### config.mk
export PLATFORM = ihp-sg13g2
export DESIGN_NAME = instr_fetch_unit_flat
export DESIGN_NICKNAME = d
export VERILOG_FILES = /design/src/rtl/instr_fetch_unit_if.sv /design/src/rtl/instr_fetch_unit.sv /design/src/flat_wrapper.sv
export SDC_FILE = /design/constraint.sdc
export NUM_CORES = 1
export LEC_CHECK = 0
export BUFFER_PORTS_ARGS = -buffer_cell sg13g2_buf_1
export CAP_MARGIN = 25
export CELL_PAD_IN_SITES_DETAIL_PLACEMENT = 1
export CELL_PAD_IN_SITES_GLOBAL_PLACEMENT = 1
export CORE_MARGIN = 24
export CORE_UTILIZATION = 42
export CTS_CLUSTER_DIAMETER = 50
export CTS_CLUSTER_SIZE = 7
export DETAILED_ROUTE_END_ITERATION = 8
export GPL_ROUTABILITY_DRIVEN = 0
export GPL_TIMING_DRIVEN = 0
export PLACE_DENSITY = 0.94
export SLEW_MARGIN = 20
export SYNTH_ARGS = -nofsm -noshare
export SYNTH_HDL_FRONTEND = slang
export SYNTH_SLANG_ARGS = --single-unit
### constraint.sdc
create_clock -name clk -period 5.2 [get_ports clk]
set_input_delay 0.52 -clock clk [delete_from_list [all_inputs] [get_ports clk]]
set_output_delay 0.52 -clock clk [all_outputs]
set_load 0.02 [all_outputs]
### src/rtl/instr_fetch_unit_if.sv
// rtl/instr_fetch_unit_if.sv - control/memory/datapath signal bundle for the fetch stage
interface instr_fetch_unit_if;
   logic        fetch_req;
   logic        pc_write;
   logic [1:0]  pc_sel;
   logic [31:0] pc_ext;
   logic [31:0] mem_rdata;
   logic [31:0] mem_addr;
   logic        mem_rd;
   logic        fetch_busy;
   logic        fetch_done;
   logic [31:0] ir;
   logic [5:0]  opcode;
   logic [5:0]  funct;
   logic [4:0]  rs;
   logic [4:0]  rt;
   logic [4:0]  rd;
   logic [4:0]  shamt;
   logic [15:0] imm16;
   logic [25:0] addr26;
   logic [31:0] pc;
   logic        fault;

   modport master (
      input  fetch_req, pc_write, pc_sel, pc_ext, mem_rdata,
      output mem_addr, mem_rd, fetch_busy, fetch_done, ir, opcode, funct,
             rs, rt, rd, shamt, imm16, addr26, pc, fault
   );

   modport slave (
      output fetch_req, pc_write, pc_sel, pc_ext, mem_rdata,
      input  mem_addr, mem_rd, fetch_busy, fetch_done, ir, opcode, funct,
             rs, rt, rd, shamt, imm16, addr26, pc, fault
   );
endinterface

### src/rtl/instr_fetch_unit.sv
// rtl/instr_fetch_unit.sv - multicycle MIPS fetch stage: PC, timed memory read, IR and field split
// Optional MISALIGN_TRAP_EN: a fetch from an unaligned PC enters an absorbing FAULT state.
module instr_fetch_unit #(
   parameter int          MEM_LAT  = 2,
   parameter logic [31:0] RESET_PC = 32'h0
) (
   input logic               clk,
   input logic               reset,
   instr_fetch_unit_if.master bus
);
   localparam int CW = (MEM_LAT > 1) ? $clog2(MEM_LAT) : 1;

   typedef enum logic [1:0] {IDLE, READ, DONE, FAULT} state_t;

   state_t        state;
   logic [31:0]   pcReg;
   logic [31:0]   irReg;
   logic [CW-1:0] cnt;
   logic          memRd;
   logic          busy;
   logic          done;
   logic [31:0]   nextPc;
   logic          trap;

   // Branch/jump targets are relative to the already-incremented PC.
   always_comb begin
      nextPc = pcReg;
      case (bus.pc_sel)
         2'b01:   nextPc = pcReg + {{14{irReg[15]}}, irReg[15:0], 2'b00};
         2'b10:   nextPc = {pcReg[31:28], irReg[25:0], 2'b00};
         2'b11:   nextPc = bus.pc_ext;
         default: nextPc = pcReg;
      endcase
   end

`ifdef MISALIGN_TRAP_EN
   assign trap         = (pcReg[1:0] != 2'b00);
   assign bus.mem_addr = pcReg;
   assign bus.fault    = (state == FAULT);
`else
   assign trap         = 1'b0;
   assign bus.mem_addr = {pcReg[31:2], 2'b00};
   assign bus.fault    = 1'b0;
`endif

   always_ff @(posedge clk or posedge reset) begin
      if (reset) begin
         state <= IDLE;
         pcReg <= RESET_PC;
         irReg <= 32'h0;
         cnt   <= '0;
         memRd <= 1'b0;
         busy  <= 1'b0;
         done  <= 1'b0;
      end else begin
         done <= 1'b0;
         case (state)
            IDLE: begin
               if (bus.pc_write) begin
                  pcReg <= nextPc;
               end else if (bus.fetch_req) begin
                  busy <= 1'b1;
                  if (trap) begin
                     state <= FAULT;
                  end else begin
                     state <= READ;
                     cnt   <= '0;
                     memRd <= 1'b1;
                  end
               end
            end
            READ: begin
               if (cnt == CW'(MEM_LAT - 1)) begin
                  irReg <= bus.mem_rdata;
                  pcReg <= pcReg + 32'd4;
                  memRd <= 1'b0;
                  done  <= 1'b1;
                  state <= DONE;
               end else begin
                  cnt <= cnt + CW'(1);
               end
            end
            DONE: begin
               if (bus.pc_write) pcReg <= nextPc;
               busy  <= 1'b0;
               state <= IDLE;
            end
            FAULT: begin
               busy <= 1'b1;
            end
            default: state <= IDLE;
         endcase
      end
   end

   assign bus.mem_rd     = memRd;
   assign bus.fetch_busy = busy;
   assign bus.fetch_done = done;
   assign bus.pc         = pcReg;
   assign bus.ir         = irReg;
   assign bus.opcode     = irReg[31:26];
   assign bus.rs         = irReg[25:21];
   assign bus.rt         = irReg[20:16];
   assign bus.rd         = irReg[15:11];
   assign bus.shamt      = irReg[10:6];
   assign bus.funct      = irReg[5:0];
   assign bus.imm16      = irReg[15:0];
   assign bus.addr26     = irReg[25:0];
endmodule

### src/flat_wrapper.sv
// flat-port wrapper written by rule: the top's interface ports become plain ports
module instr_fetch_unit_flat 
#(
   parameter int          MEM_LAT  = 2,
   parameter logic [31:0] RESET_PC = 32'h0
)
  (clk, reset, bus_fetch_req, bus_pc_write, bus_pc_sel, bus_pc_ext, bus_mem_rdata, bus_mem_addr, bus_mem_rd, bus_fetch_busy, bus_fetch_done, bus_ir, bus_opcode, bus_funct, bus_rs, bus_rt, bus_rd, bus_shamt, bus_imm16, bus_addr26, bus_pc, bus_fault);
  instr_fetch_unit_if bus_i ();
  input logic clk;
  input logic reset;
  input wire logic [$bits(bus_i.fetch_req)-1:0] bus_fetch_req;
  input wire logic [$bits(bus_i.pc_write)-1:0] bus_pc_write;
  input wire logic [$bits(bus_i.pc_sel)-1:0] bus_pc_sel;
  input wire logic [$bits(bus_i.pc_ext)-1:0] bus_pc_ext;
  input wire logic [$bits(bus_i.mem_rdata)-1:0] bus_mem_rdata;
  output wire logic [$bits(bus_i.mem_addr)-1:0] bus_mem_addr;
  output wire logic [$bits(bus_i.mem_rd)-1:0] bus_mem_rd;
  output wire logic [$bits(bus_i.fetch_busy)-1:0] bus_fetch_busy;
  output wire logic [$bits(bus_i.fetch_done)-1:0] bus_fetch_done;
  output wire logic [$bits(bus_i.ir)-1:0] bus_ir;
  output wire logic [$bits(bus_i.opcode)-1:0] bus_opcode;
  output wire logic [$bits(bus_i.funct)-1:0] bus_funct;
  output wire logic [$bits(bus_i.rs)-1:0] bus_rs;
  output wire logic [$bits(bus_i.rt)-1:0] bus_rt;
  output wire logic [$bits(bus_i.rd)-1:0] bus_rd;
  output wire logic [$bits(bus_i.shamt)-1:0] bus_shamt;
  output wire logic [$bits(bus_i.imm16)-1:0] bus_imm16;
  output wire logic [$bits(bus_i.addr26)-1:0] bus_addr26;
  output wire logic [$bits(bus_i.pc)-1:0] bus_pc;
  output wire logic [$bits(bus_i.fault)-1:0] bus_fault;
  assign bus_i.fetch_req = bus_fetch_req;
  assign bus_i.pc_write = bus_pc_write;
  assign bus_i.pc_sel = bus_pc_sel;
  assign bus_i.pc_ext = bus_pc_ext;
  assign bus_i.mem_rdata = bus_mem_rdata;
  assign bus_mem_addr = bus_i.mem_addr;
  assign bus_mem_rd = bus_i.mem_rd;
  assign bus_fetch_busy = bus_i.fetch_busy;
  assign bus_fetch_done = bus_i.fetch_done;
  assign bus_ir = bus_i.ir;
  assign bus_opcode = bus_i.opcode;
  assign bus_funct = bus_i.funct;
  assign bus_rs = bus_i.rs;
  assign bus_rt = bus_i.rt;
  assign bus_rd = bus_i.rd;
  assign bus_shamt = bus_i.shamt;
  assign bus_imm16 = bus_i.imm16;
  assign bus_addr26 = bus_i.addr26;
  assign bus_pc = bus_i.pc;
  assign bus_fault = bus_i.fault;
  instr_fetch_unit #(.MEM_LAT(MEM_LAT), .RESET_PC(RESET_PC)) u_core (.clk(clk), .reset(reset), .bus(bus_i));
endmodule
Word level (Yosys, flattened, before mapping)

Index checks and enable logic that the tools add are counted.

Bits in registers: 70
Latch bits: 0
Memory bits (writable): 0
Bits in read-only memories: 0
Input port bits: 70
Output and inout port bits: 174
Logic and storage cells: 56
Memories kept: 0

Add/subtract/negate cells: 3
Multipliers: 0
Divide/modulo/power cells: 0
Order comparisons: 0
Equality and inequality tests: 13
Shift-type cells: 0
Multiplexer cells: 19
Bitwise gates (word level): 0
Reduce and logical (&&, ||, !) cells: 13

Operators with widths:

| operator              | number |
|---|---|
| $pmux 32 s3           | 1 |
| $mux 32               | 2 |
| $pmux 32 s2           | 1 |
| $add 32x3->32 const B | 1 |
| $add 32x32->32        | 1 |
| $reduce_and 4->1      | 3 |
| $eq 2x2->1 const B    | 4 |
| $mux 1                | 8 |
| $mux 2                | 3 |
| $ne 2x2->1 const B    | 3 |
| $pmux 2 s3            | 1 |
| $reduce_and 3->1      | 2 |
| $reduce_bool 3->1     | 2 |
| $reduce_and 5->1      | 1 |
| $eq 2x1->1 const B    | 2 |
| $ne 2x1->1 const B    | 2 |
| $ne 4x1->1 const B    | 1 |
| $pmux 1 s2            | 2 |
| $reduce_bool 2->1     | 2 |
| $ne 3x1->1 const B    | 1 |
| $pmux 1 s3            | 1 |
| $logic_not 2->1       | 1 |
| $reduce_and 2->1      | 1 |
| $reduce_or 2->1       | 1 |
| $add 1x1->1 const B   | 1 |

Longest topological paths before layout

Gate-level depths: netlist of run 1.

Depth after elaboration: 4
Gate-level depth with buffers: 14
Mapped depth without buffers: 10

Worst setup path after synthesis of run 1

Ideal clock, no wire load.

Path kind: register to register
Start point: register u_core.pcReg[2], in the netlist u_core.bus.pc[2]
End point: register u_core.pcReg[19], in the netlist u_core.bus.pc[19]
Setup time: 0.119 ns
Arrival time: 1.835 ns
Data required time: 5.081 ns
Slack: 3.246 ns
Stages on the path, launching flop included: 13
Buffers on the path: 2
Period minus slack after synthesis: 1.954 ns
Cells stage by stage: dfrbpq_1 > buf_16 > nand2_2 > o21ai_1 > a221oi_1 > a21oi_2 > o21ai_1 > a21oi_2 > a22oi_1 > buf_8 > mux2_1 > mux2_1 > a21o_1

Longest elaborated chain between the ends: 4
Elaborated cells between the ends (all ways): 6
Classes of those cells: add/sub (2); mux (4)

Ends and longest elaborated chain:

| item                     | RTL line                                       | RTL |
|---|---|---|
| start: declaration       | instr_fetch_unit.sv:16                         | `logic [31:0] pcReg;` |
| start signal: assignment | instr_fetch_unit.sv:60                         | `pcReg <= nextPc;` |
| start signal: assignment | instr_fetch_unit.sv:75                         | `pcReg <= pcReg + 32'd4;` |
| start signal: assignment | instr_fetch_unit.sv:84                         | `if (bus.pc_write) pcReg <= nextPc;` |
| $add 32x32->32           | instr_fetch_unit.sv:29                         | `2'b01: nextPc = pcReg + {{14{irReg[15]}}, irReg[15:0], 2'b00};` |
| $pmux 32 s3              | instr_fetch_unit.sv:28                         | `case (bus.pc_sel)` |
| $mux 32                  | instr_fetch_unit.sv:59, instr_fetch_unit.sv:84 |  |
| $pmux 32 s2 *            | instr_fetch_unit.sv:57                         | `case (state)` |

Mark *: on every way between the ends. The rest lies on a longest branch, timed or not. The select of a mux whose other input is x is not followed.
A chain may end at the register's enable or synchronous reset.

Final worst setup path of run 1

Start point: register u_core.state[0]
End point: register u_core.pcReg[5], in the netlist u_core.bus.pc[5]

Longest elaborated chain between the ends: 4
Elaborated cells between the ends (all ways): 10
Classes of those cells: eq/ne (5); mux (1); reduce/logical (4)

Ends and longest elaborated chain:

| item                                          | RTL line               | RTL |
|---|---|---|
| start: declaration                            | instr_fetch_unit.sv:15 | `state_t state;` |
| start signal: assignment                      | instr_fetch_unit.sv:48 | `state <= IDLE;` |
| start signal: assignment                      | instr_fetch_unit.sv:64 | `state <= FAULT;` |
| start signal: assignment                      | instr_fetch_unit.sv:66 | `state <= READ;` |
| $eq 2x2->1 or $logic_not 2->1 (tied branches) | instr_fetch_unit.sv:57 |  |
| $reduce_or 2->1 (no line)                     | n/a                    |  |
| $ne 4x1->1 (no line) (tied with other cells)  | n/a                    |  |
| $reduce_and 4->1 (no line)                    | n/a                    |  |

Several ways; a longest one is shown, not always the timed one.

==> metrics.md, run 1 <==
| Metric | Value |
|---|---|
| Core ar. | 25800 um^2 |
| P_leak | 678 nW |
| Vias in the first global route | 7290 |
| Crit. Startpoint | u_core.state[0]$_DFFE_PP0P_ |
| # hold bufs at CTS | 0 |
| RSZ-0062 raised after global routing | no |
| Synthesized flop and latch total | 70 |
| TNS Setup | 0 ns |
| Tightest Hold Check Type | reg -> reg |
| CTS tree | built |
| Final Critical Period | 2.99 ns |
| Sequential area share after synthesis | 31.0% |
| Status | complete, but fails checks |
| Site Rows | 42 |
| Count of cell types in the netlist | 38 |
| Buffers on Ports | 239 |
| RR Startpoint | u_core.state[0]$_DFFE_PP0P_ |
| Postcts setup bufs | 0 |
| Final worst slack | 2.21 ns |
| DR pass1 iterations | 5 |
| Placed cells | 1142 |
| Tapcell Cnt | 0 |
| Slew headroom | 79.4% |
| Fin Hold WS | 0.284 ns |
| Peak supply drop | 3.98 mV |
| Clock Skew | 0.00515 ns |
| Failing checks | max-fanout violations |
| Busiest metal layer after global routing | Metal2 |
| Via count | 7149 |
| # resized after CTS | 0 |
| Starting Density | 43.0% |
| Die area | 44300 um^2 |
| Data arrival, critical path | 3.15 ns |
| Bufs on Longest Clock Path | 2 |
| Commonest non-fill, non-tap cell in the layout | buf_1 |
| DR WL Metal4 | 2.20 mm |
| Final hold vios | 0 |
| First-pass GRT wire length | 56.5 mm |
| Layout Cells excl Fill | 1169 |
| Worst R2R Path Depth | 17 |
| Nets | 1231 |
| H-tree depth | 4 |
| Drt wl/cell | 32.7 um |
| Flop-to-flop setup slack | 2.21 ns |
| Sink Count | 70 |
| Fin. max-slew vios | 0 |
| Finish-stage setup viols | 0 |
| Worst-Margin Slew | 0.518 ns |
| Crit path to | u_core.bus.pc[5]$_DFFE_PP0P_ |
| CP Capture Type | flop |
| I/O pin cnt | 244 |
| Crit Path Max Fanout | 8 |
| Final period utilization | 57.4% |
| Root Driver | buf_8 |
| Pre-CTS setup slack | 2.36 ns |
| # diodes | 0 |
| Initial antenna violation count | 0 |
| WL Metal3 | 17.4 mm |
| Hold wc startpoint | u_core.bus.pc[0]$_DFFE_PP0P_ |
| Metal2 Track Usage GR | 27.0% |
| Mean Syn Cell Area | 13.1 um^2 |
| WL final | 38.2 mm |
| Crit Path Class | reg -> reg |
| Mapped Area | 11100 um^2 |
| Synth Instances | 844 |
| GRT overflow | 0 |
| Post-route DRC | 0 |
| Vias per cell | 6.12 |
| Grt Metal4 use | 0.530% |
| Leading cell types in the layout, fill and taps excluded | buf_1 (447), o21ai_1 (73), dfrbpq_1 (70), nor2_1 (63), nand2_1 (59) |
| Largest net degree at the start of global routing | 17 |
| Max-fanout violation count | 1 |
| Metal3 Use GR | 18.6% |
| DR iter-0 viols | 505 |
| Internal power | 2.69 mW |
| Max Clk Rate | 335 MHz |
| Total power | 4.78 mW |
| Total of max-cap violations | 0 |
| Clock transition at the registers of the reported paths | 0.03 ns |
| Die Wd | 210 um |
| Post-DRT Antenna Nets | 0 |
| Dpl cell area | 13200 um^2 |
| Sw power | 2.10 mW |
| Comb power frac | 59.1% |
| Worst Path Required | 5.37 ns |
| HPWL Detailed | 31.4 mm |
| Ratio of cells with drive above 1 in the final layout | 5.22% |
| Share of the core filled with cells | 54.5% |
| TritonCTS buffer count | 17 |
| Primary FF master, synth | dfrbpq_1 |
| Wl on Metal2 | 18.4 mm |
| Die height | 210 um |
| Clk Latency, worst-skew pair | 0.30 ns |
| Cell Pwr Density | 341 nW/um^2 |
| Switch share | 43.8% |
| Clock power share | 14.1% |
| YS warnings | 1 |
| GRT Util Overall | 11.3% |
| Sequential share of power | 26.8% |
| CP startpoint kind | flop |
| Layout area overhead | 26.8% |
| R2r endpoint | u_core.bus.pc[5]$_DFFE_PP0P_ |
| Final design area excluding fillers | 14000 um^2 |
-- kinds of logic after synthesis --
group	share of synthesized area, %
and+or+nand+nor	22.6
buffers and inverters	15.4
AOI/OAI and AO/OA	18.2
DFF	31.0
muxes	9.40
xor gates and xnor gates	3.28
other	0.0655
-- metal layers --
metal,vias to the layer above,share of wire [%]
Metal1,3491,-
Metal2,3324,48
Metal3,315,46
Metal4,19,5.8
Metal5,-,0.34
-- power by group through the flow --
stage,Sequential [mW],Clock (mW),Combinational (mW)
final,1.28,0.673,2.83
after global routing,1.32,0.701,3.06
after CTS,1.29,0.679,2.82
after detailed placement,1.29,0,2.79
after global placement,1.30,0,2.62
after floorplan,1.39,0,1.78
-- worst min-delay path by stage --
stage,slack [ns],endpoint,cells past startpoint
floorplan,0.31,u_core.cnt$_DFFE_PP0P_,1
global placement,0.27,u_core.bus.pc[1]$_DFFE_PP0P_,2
detailed placement,0.28,u_core.bus.pc[0]$_DFFE_PP0P_,2
CTS,0.29,u_core.bus.pc[1]$_DFFE_PP0P_,2
global route,0.31,u_core.bus.pc[1]$_DFFE_PP0P_,2
finish,0.28,u_core.bus.pc[0]$_DFFE_PP0P_,2
-- flip-flops by register name (all words and copies together) (netlist names) --
| register | count |
|---|---|
| u_core.cnt | 1 |
| u_core.bus.mem_rd | 1 |
| u_core.bus.pc | 32 |
| u_core.bus.fetch_busy | 1 |
| u_core.state | 2 |
| u_core.bus.ir | 32 |
| u_core.bus.fetch_done | 1 |
-- worst max-delay path, cell delays in order (launching register included) --
cell and delay (ns):
dfrbpq_1 0.18, buf_1 0.14, inv_1 0.14, nor2_1 0.08, buf_1 0.15, buf_1 0.24
nand2_1 0.12, buf_1 0.15, buf_1 0.21, a22oi_1 0.15, buf_8 0.10, buf_1 0.21
buf_1 0.18, buf_1 0.21, buf_1 0.16, buf_1 0.21, a21oi_1 0.12, a21oi_1 0.09
-- Yosys cell counts, drive strengths merged, types with 6 or more instances --
| master | n | area, um^2 |
|---|---|---|
| buf | 174 | 1510 |
| o21ai | 73 | 662 |
| dfrbpq | 70 | 3430 |
| nor2 | 66 | 490 |
| nand2 | 61 | 450 |
| a21oi | 58 | 559 |
| mux2 | 57 | 1040 |
| inv | 36 | 200 |
| a22oi | 28 | 304 |
| nand3 | 28 | 254 |
| nor3 | 28 | 261 |
| and2 | 26 | 236 |
| a221oi | 22 | 319 |
| xnor2 | 17 | 247 |
| and3 | 15 | 191 |
| a21o | 14 | 178 |
| nand2b | 14 | 127 |
| or2 | 14 | 131 |
| nor2b | 12 | 109 |
| xor2 | 8 | 116 |
| nor4 | 7 | 76.2 |
| nand3b | 6 | 76.2 |
| nand4 | 6 | 65.3 |
-- layout make-up --
cell class              instances  area (um^2)
clock inverters                10         54.4
repair buffers                296         2150
multi-input cells             563         5930
clock buffers                  17          749
fillers                      1949        11700
tie cells                       3         21.8
flip-flops and latches         70         3430
plain buffers                 174         1510
inverters                      36          200
Power figures use the tool's default switching activity.
==> run 2, diff against run 1 <==
--- a/config.mk
+++ b/config.mk
@@ -5,18 +5,19 @@
 export SDC_FILE = /design/constraint.sdc
 export NUM_CORES = 1
 export LEC_CHECK = 0
+export ABC_AREA = 1
 export BUFFER_PORTS_ARGS = -buffer_cell sg13g2_buf_1
 export CAP_MARGIN = 25
 export CELL_PAD_IN_SITES_DETAIL_PLACEMENT = 1
 export CELL_PAD_IN_SITES_GLOBAL_PLACEMENT = 1
 export CORE_MARGIN = 24
-export CORE_UTILIZATION = 42
+export CORE_UTILIZATION = 37
 export CTS_CLUSTER_DIAMETER = 50
 export CTS_CLUSTER_SIZE = 7
 export DETAILED_ROUTE_END_ITERATION = 8
 export GPL_ROUTABILITY_DRIVEN = 0
 export GPL_TIMING_DRIVEN = 0
-export PLACE_DENSITY = 0.94
+export PLACE_DENSITY = 0.89
 export SLEW_MARGIN = 20
 export SYNTH_ARGS = -nofsm -noshare
 export SYNTH_HDL_FRONTEND = slang
==> constraint.sdc (replaced) <==
create_clock -name clk -period 2.79 [get_ports clk]
set_input_delay 0.279 -clock clk [delete_from_list [all_inputs] [get_ports clk]]
set_output_delay 0.279 -clock clk [all_outputs]
set_load 0.02 [all_outputs]
==> metrics.md, run 2 <==
| Metric | Value |
|---|---|
| Starting Density | 38.3% (-4.8 points) |
| Vias in the first global route | 6673 (-8.5%) |
| Die area | 44900 um^2 (+1.4%) |
| Data arrival, critical path | 3.03 ns (-0.12 ns) |
| Crit Path Max Fanout | 5 (-3) |
| Finish-stage setup viols | 7 (+7) |
| Die height | 212 um (+0.71%) |
| TritonCTS buffer count | 17 (unchanged) |
| Die Wd | 212 um (+0.71%) |
| Crit Path Class | reg -> reg |
| WL Metal3 | 16.3 mm (-6.4%) |
| Site Rows | 42 (unchanged) |
| Final worst slack | -0.0859 ns (-2.30 ns) |
| Leading cell types in the layout, fill and taps excluded | buf_1 (487), nand2_1 (124), inv_1 (106), o21ai_1 (91), nand3_1 (79) |
| Root Driver | buf_8 |
| GRT overflow | 0 (unchanged) |
| Worst-Margin Slew | 0.388 ns (-0.130 ns) |
| Sink Count | 70 (unchanged) |
| Peak supply drop | 9.86 mV (+150%) |
| # hold bufs at CTS | 0 (unchanged) |
| Count of cell types in the netlist | 27 (-29%) |
| Largest net degree at the start of global routing | 17 (unchanged) |
| Max-fanout violation count | 1 (unchanged) |
| Final hold vios | 0 (unchanged) |
| Nets | 1286 (+4.5%) |
| Mean Syn Cell Area | 11.9 um^2 (-9.5%) |
| Post-DRT Antenna Nets | 0 (unchanged) |
| Tightest Hold Check Type | in -> reg |
| DR iter-0 viols | 647 (+28%) |
| Via count | 7366 (+3.0%) |
| WL final | 41.1 mm (+7.5%) |
| First-pass GRT wire length | 53.4 mm (-5.6%) |
| Final Critical Period | 2.88 ns (-0.109 ns) |
| Clock transition at the registers of the reported paths | 0.03 ns (about the same) |
| Slew headroom | 84.5% (+5.2 points) |
| Bufs on Longest Clock Path | 2 (unchanged) |
| Drt wl/cell | 33.5 um (+2.7%) |
| I/O pin cnt | 244 (unchanged) |
| Clk Latency, worst-skew pair | 0.30 ns (about the same) |
| Ratio of cells with drive above 1 in the final layout | 8.09% (+2.9 points) |
| Core ar. | 26000 um^2 (+0.89%) |
| Most frequent cells after synthesis | nand2_1 (149), buf_1 (136), inv_1 (99) |
| Vias per cell | 6.02 (-1.6%) |
| Primary FF master, synth | dfrbpq_1 |
| Mapped Area | 9940 um^2 (-10%) |
| Cell Pwr Density | 647 nW/um^2 (+90%) |
| H-tree depth | 4 (unchanged) |
| P_leak | 696 nW (+2.6%) |
| Failing checks | max-fanout violations, negative setup slack |
| Clock Skew | 0.00387 ns (-0.00128 ns) |
| Pre-CTS setup slack | -0.167 ns (-2.52 ns) |
| GRT Util Overall | 10.7% (-0.61 points) |
| Synth top area cells | dfrbpq_1 (34%), nand2_1 (11%), buf_1 (9.9%), o21ai_1 (8.3%), nand3_1 (7.2%) |
| Sequential area share after synthesis | 34.5% (+3.5 points) |
| Post-route DRC | 0 (unchanged) |
| # diodes | 0 (unchanged) |
| Fillcell total | 2060 (+5.7%) |
| Most frequent CP cell | buf_1 |
| CP startpoint kind | flop |
| Largest area contributor in the netlist | dfrbpq_1 |
| TNS Setup | -0.399 ns (-0.399 ns) |
| Layout area overhead | 35.9% |
| HPWL Detailed | 28.9 mm (-8.0%) |
| DR WL Metal4 | 3.93 mm (+78%) |
| Count leader, synth | nand2_1 |
| CTS tree | built |
| YS warnings | 1 (unchanged) |
| Total of max-cap violations | 0 (unchanged) |
| CP max stage delay | 0.24 ns (about the same) |
| DR pass1 iterations | 4 (-1) |
| Max Clk Rate | 348 MHz (+3.8%) |
| Final period utilization | 103% (+46 points) |
| Status | complete, but fails checks |
| Critical path's slowest cell | dfrbpq_2 |
| Synth Instances | 837 (-0.83%) |
| Initial antenna violation count | 0 (unchanged) |
| Crit path buf inv count | 13 (+1) |
| Fin. max-slew vios | 0 (unchanged) |
| CP Capture Type | flop |
| Wl on Metal2 | 20.8 mm (+13%) |
| RSZ-0062 raised after global routing | yes |
| CP top delay family | simple AND/OR/NAND/NOR gates |
| Commonest non-fill, non-tap cell in the layout | buf_1 |
| Total power | 8.74 mW (+83%) |
| Synthesized flop and latch total | 70 (unchanged) |
| Worst Path Required | 2.94 ns (-2.43 ns) |
| Post-synth top area share | 34.5% (+3.5 points) |
| Tapcell Cnt | 0 (unchanged) |
| Buffers on Ports | 239 (unchanged) |
[run 2: cell types whose count changed in the layout (fill, tap and decap cells not counted), sizes merged, moves of 27 or more]
cell	before	now
nor2	66	39
mux2	57	18
nand3	28	79
inv	46	109
nand2	61	163
buf	487	517
[run 2: worst paths after layout]
| check | start | endpoint | slack (ns) | depth (start not counted) |
|---|---|---|---|---|
| worst max-delay path | u_core.bus.pc[3]$_DFFE_PP0P_ | u_core.bus.pc[16]$_DFFE_PP0P_ | -0.09 | 29 |
| worst min-delay path | bus_mem_rdata[5] | u_core.bus.ir[5]$_DFFE_PP0P_ | 0.14 | 3 |
| worst max register to register | u_core.bus.pc[3]$_DFFE_PP0P_ | u_core.bus.pc[16]$_DFFE_PP0P_ | -0.09 | 29 |
| worst min register to register | u_core.bus.pc[1]$_DFFE_PP0P_ | u_core.bus.pc[1]$_DFFE_PP0P_ | 0.30 | 2 |
| max in group asynchronous | reset | u_core.bus.pc[28]$_DFFE_PP0P_ | 1.64 | 5 |
| min in group asynchronous | reset | u_core.bus.pc[29]$_DFFE_PP0P_ | 0.52 | 3 |
[run 2: kinds of logic (layout without fill, tap and decap cells)]
| logic type | after synthesis | count (layout) | synth area share (%) |
|---|---|---|---|
| AND/OR/NAND/NOR | 319 | 319 | 27.1 |
| multiplexers | 18 | 18 | 3.29 |
| flip-flops | 70 | 70 | 34.5 |
| other | 1 | 3 | 0.0730 |
| AO/OA/AOI/OAI | 157 | 157 | 14.6 |
| buffers and inverters | 241 | 626 | 15.9 |
| XOR/XNOR | 31 | 31 | 4.53 |
[run 2: area by class of cell]
class	instances	area [um^2]	area share, %
repair buffers	358	2610	19.3
clock inverters	10	54.4	0.403
clock buffers	17	749	5.55
inverters	99	544	4.03
plain buffers	142	1040	7.71
tie cells	3	21.8	0.161
flip-flops and latches	70	3440	25.5
multi-input cells	525	5050	37.3
[run 2: metrics by stage]
step	cell area, um^2	utilization, %	cells	hold slack (ns)
3_3_place_gp	11700	45.0	1078	0.287
6_report	13500	52.0	1224	0.142
3_5_place_dp	12000	46.1	1117	0.291
4_1_cts	13000	49.9	1166	0.126
5_1_grt	13500	52.0	1224	0.130
2_1_floorplan	9960	-	839	0.285
[run 2: repair_timing]
item,in CTS,in global routing
endpoints found under the hold margin,0,0
setup buffers,22,61
pin swaps,8,30
setup endpoints to repair,20,27
resized for setup,9,40
[run 2: report_power, final]
group	total (mW)	internal, mW	switching [mW]
registers	2.49	2.08	0.414
logic	4.98	1.71	3.27
clock network	1.27	0.868	0.405
total	8.74	4.66	4.08
[run 2: worst register-to-register path, delay by kind of cell (launching register included)]
kind	cells	stage delay (ns)
flops	1	0.24
compound gates	3	0.32
buf+inv	13	1.02
simple gates	13	1.17
[run 2: layer usage]
| metal | share of wire (%) | vias to the layer above | global-route usage (%) |
|---|---|---|---|
| Metal3 | 40 | 464 | 15.6 |
| Metal5 | 0.068 | - | 0 |
| Metal1 | - | 3421 | - |
| Metal2 | 51 | 3478 | 28.1 |
| Metal4 | 9.6 | 3 | 0.507 |
==> run 3, diff against run 2 <==
--- a/config.mk
+++ b/config.mk
@@ -10,6 +10,7 @@
 export CAP_MARGIN = 25
 export CELL_PAD_IN_SITES_DETAIL_PLACEMENT = 1
 export CELL_PAD_IN_SITES_GLOBAL_PLACEMENT = 1
+export CORE_ASPECT_RATIO = 1.1
 export CORE_MARGIN = 24
 export CORE_UTILIZATION = 37
 export CTS_CLUSTER_DIAMETER = 50
==> metrics.md, run 3 (synthesis gave the netlist of run 2 again) <==
| Metric | Value |
|---|---|
| Status | complete, but fails checks |
| Failing checks | max-fanout violations, negative setup slack |
| Buffers on Ports | 239 (unchanged) |
| DR pass1 iterations | 5 (+1) |
| Die area | 44900 um^2 (about the same) |
| TritonCTS buffer count | 17 (unchanged) |
| Most frequent CP cell | nand3_1 |
| GRT overflow | 0 (unchanged) |
| Core ar. | 25900 um^2 (-0.15%) |
| Initial antenna violation count | 0 (unchanged) |
| Worst R2R Path Depth | 24 (-17%) |
| Share of the core filled with cells | 52.1% (+0.16 points) |
| Post-route DRC | 0 (unchanged) |
| Finish-stage setup viols | 2 (-5) |
| Clock Skew | 0.00832 ns (+0.00445 ns) |
| Crit Path Max Fanout | 8 (+3) |
| Data arrival, critical path | 3.00 ns (-0.03 ns) |
| Via count | 7178 (-2.6%) |
| Site Rows | 44 (+4.8%) |
| Ratio of cells with drive above 1 in the final layout | 8.00% (-0.088 points) |
| Worst hold path cell count | 3 (unchanged) |
| Sink Count | 70 (unchanged) |
| Final worst slack | -0.0478 ns (+0.0381 ns) |
| Vias in the first global route | 6734 (+0.91%) |
| HPWL Detailed | 29.1 mm (+0.68%) |
| Worst-Margin Slew | 0.343 ns (-0.0447 ns) |
| Post-DRT Antenna Nets | 0 (unchanged) |
| Max-fanout violation count | 1 (unchanged) |
| CP Capture Type | flop |
| Tightest Hold Check Type | in -> reg |
| Bufs on Longest Clock Path | 2 (unchanged) |
| GRT Util Overall | 10.5% (-0.16 points) |
| TNS Setup | -0.0722 ns (+0.327 ns) |
| Fin. max-slew vios | 0 (unchanged) |
| Crit Path Class | reg -> reg |
| DR iter-0 viols | 561 (-13%) |
| Final hold vios | 0 (unchanged) |
| Vias per cell | 5.86 (-2.6%) |
| Final period utilization | 102% (-1.4 points) |
| Crit. Startpoint | u_core.bus.ir[2]$_DFFE_PP0P_ |
| P_leak | 696 nW (about the same) |
| Critical Path, Cell by Cell | nand2_1 -> nand2_1 -> nand3_1 -> nand2_2 -> nand3_1 -> nand2_2 -> nand3_1 -> nand2_1 -> nand3_1 -> nand2_2 -> nand3_1 -> nand2_2 -> nand3_1 -> nand2_2 -> nand3_1 -> nand2_2 -> nand2_1 -> o21ai_1 -> nand2_1 -> nand3_1 -> xnor2_1 -> o21ai_1 -> nand2_1 -> o21ai_1 |
| Flop-to-flop setup slack | -0.05 ns (+0.04 ns) |
| First-pass GRT wire length | 52.3 mm (-2.0%) |
| Peak supply drop | 21.2 mV (+120%) |
| Wl on Metal2 | 20.3 mm (-2.3%) |
| CP startpoint kind | flop |
| Root Driver | buf_8 |
| I/O pin cnt | 244 (unchanged) |
| Drt wl/cell | 32.2 um (-4.1%) |
| Layout area overhead | 36.1% |
| Leading cell types in the layout, fill and taps excluded | buf_1 (488), nand2_1 (124), inv_1 (107), o21ai_1 (91), nand3_1 (79) |
| Pre-CTS setup slack | -0.203 ns (-0.0361 ns) |
| Clock transition at the registers of the reported paths | 0.03 ns (about the same) |
| Die Wd | 204 um (-3.6%) |
| Commonest non-fill, non-tap cell in the layout | buf_1 |
| Slew headroom | 86.3% (+1.8 points) |
| # hold bufs at CTS | 0 (unchanged) |
| RR Startpoint | u_core.bus.ir[2]$_DFFE_PP0P_ |
| DR WL Metal4 | 3.13 mm (-20%) |
| Critical path's slowest cell | dfrbpq_1 |
| Total power | 8.60 mW (-1.6%) |
| Clk Latency, worst-skew pair | 0.30 ns (about the same) |
| Total of max-cap violations | 0 (unchanged) |
| Final Critical Period | 2.84 ns (-0.0381 ns) |
| Cell Pwr Density | 636 nW/um^2 (-1.8%) |
| RSZ-0062 raised after global routing | yes |
| R2r endpoint | u_core.bus.pc[25]$_DFFE_PP0P_ |
| Tapcell Cnt | 0 (unchanged) |
| CP max stage delay | 0.26 ns (+0.02 ns) |
| Crit path to | u_core.bus.pc[25]$_DFFE_PP0P_ |
| # diodes | 0 (unchanged) |
| WL final | 39.4 mm (-4.1%) |
| Top routing layer in use | Metal5 |
| Max Clk Rate | 352 MHz (+1.3%) |
| H-tree depth | 4 (unchanged) |
| CTS tree | built |
| Worst Path Required | 2.95 ns (about the same) |
| WL Metal3 | 15.9 mm (-2.4%) |
| Largest net degree at the start of global routing | 17 (unchanged) |
| Nets | 1287 (+0.078%) |
| Starting Density | 38.3% (+0.059 points) |
| Die height | 220 um (+3.8%) |
-- run 3: area by class of cell --
| cell class | count | area, um^2 |
|---|---|---|
| clock inverters | 10 | 54.4 |
| tie cells | 3 | 21.8 |
| flip-flops and latches | 70 | 3440 |
| multi-input cells | 525 | 5050 |
| inverters | 99 | 543 |
| repair buffers | 359 | 2630 |
| clock buffers | 17 | 749 |
| fillers | 2060 | 12400 |
| plain buffers | 142 | 1040 |
-- run 3: how the worst min path moves through the flow --
stage | to | slack (ns) | startpoint
2_1_floorplan | u_core.bus.mem_rd$_DFFE_PP0P_ | 0.29 | u_core.state[0]$_DFFE_PP0P_
3_3_place_gp | u_core.bus.pc[0]$_DFFE_PP0P_ | 0.29 | u_core.bus.pc[0]$_DFFE_PP0P_
3_5_place_dp | u_core.bus.pc[0]$_DFFE_PP0P_ | 0.29 | u_core.bus.pc[0]$_DFFE_PP0P_
4_1_cts | u_core.bus.ir[15]$_DFFE_PP0P_ | 0.12 | bus_mem_rdata[15]
5_1_grt | u_core.bus.ir[8]$_DFFE_PP0P_ | 0.13 | bus_mem_rdata[8]
6_report | u_core.bus.ir[3]$_DFFE_PP0P_ | 0.14 | bus_mem_rdata[3]
-- run 3: what timing repair did --
item	CTS	global route
gates resized for setup	10	39
setup buffers	29	60
endpoints found under the setup margin	22	27
pin swaps	7	29
-- run 3: power by group --
group | switching [mW] | total (mW) | internal, mW
Clock | 0.389 | 1.26 | 0.868
Sequential | 0.419 | 2.50 | 2.08
Combinational | 3.14 | 4.84 | 1.70
Total | 3.95 | 8.60 | 4.65
-- run 3: per-layer routing --
metal / GRT usage (%) / vias up
Metal1: - / 3425
Metal2: 27.3 / 3370
Metal3: 15.5 / 379
Metal4: 0.717 / 4
Metal5: 0 / -
-- run 3: stage by stage --
| stage | cell area (um^2) | cells | hold slack (ns) |
|---|---|---|---|
| finish | 13500 | 1225 | 0.145 |
| global route | 13500 | 1225 | 0.133 |
| CTS | 13000 | 1174 | 0.125 |
| detailed placement | 12000 | 1118 | 0.293 |
| global placement | 11700 | 1078 | 0.287 |
| floorplan | 9960 | 839 | 0.285 |
-- run 3: worst max-delay path: cells and delay by family (launching register included) --
family | cells | cell delay (ns)
compound gates | 3 | 0.37
simple gates | 20 | 1.98
flops | 1 | 0.26
xor+xnor | 1 | 0.08
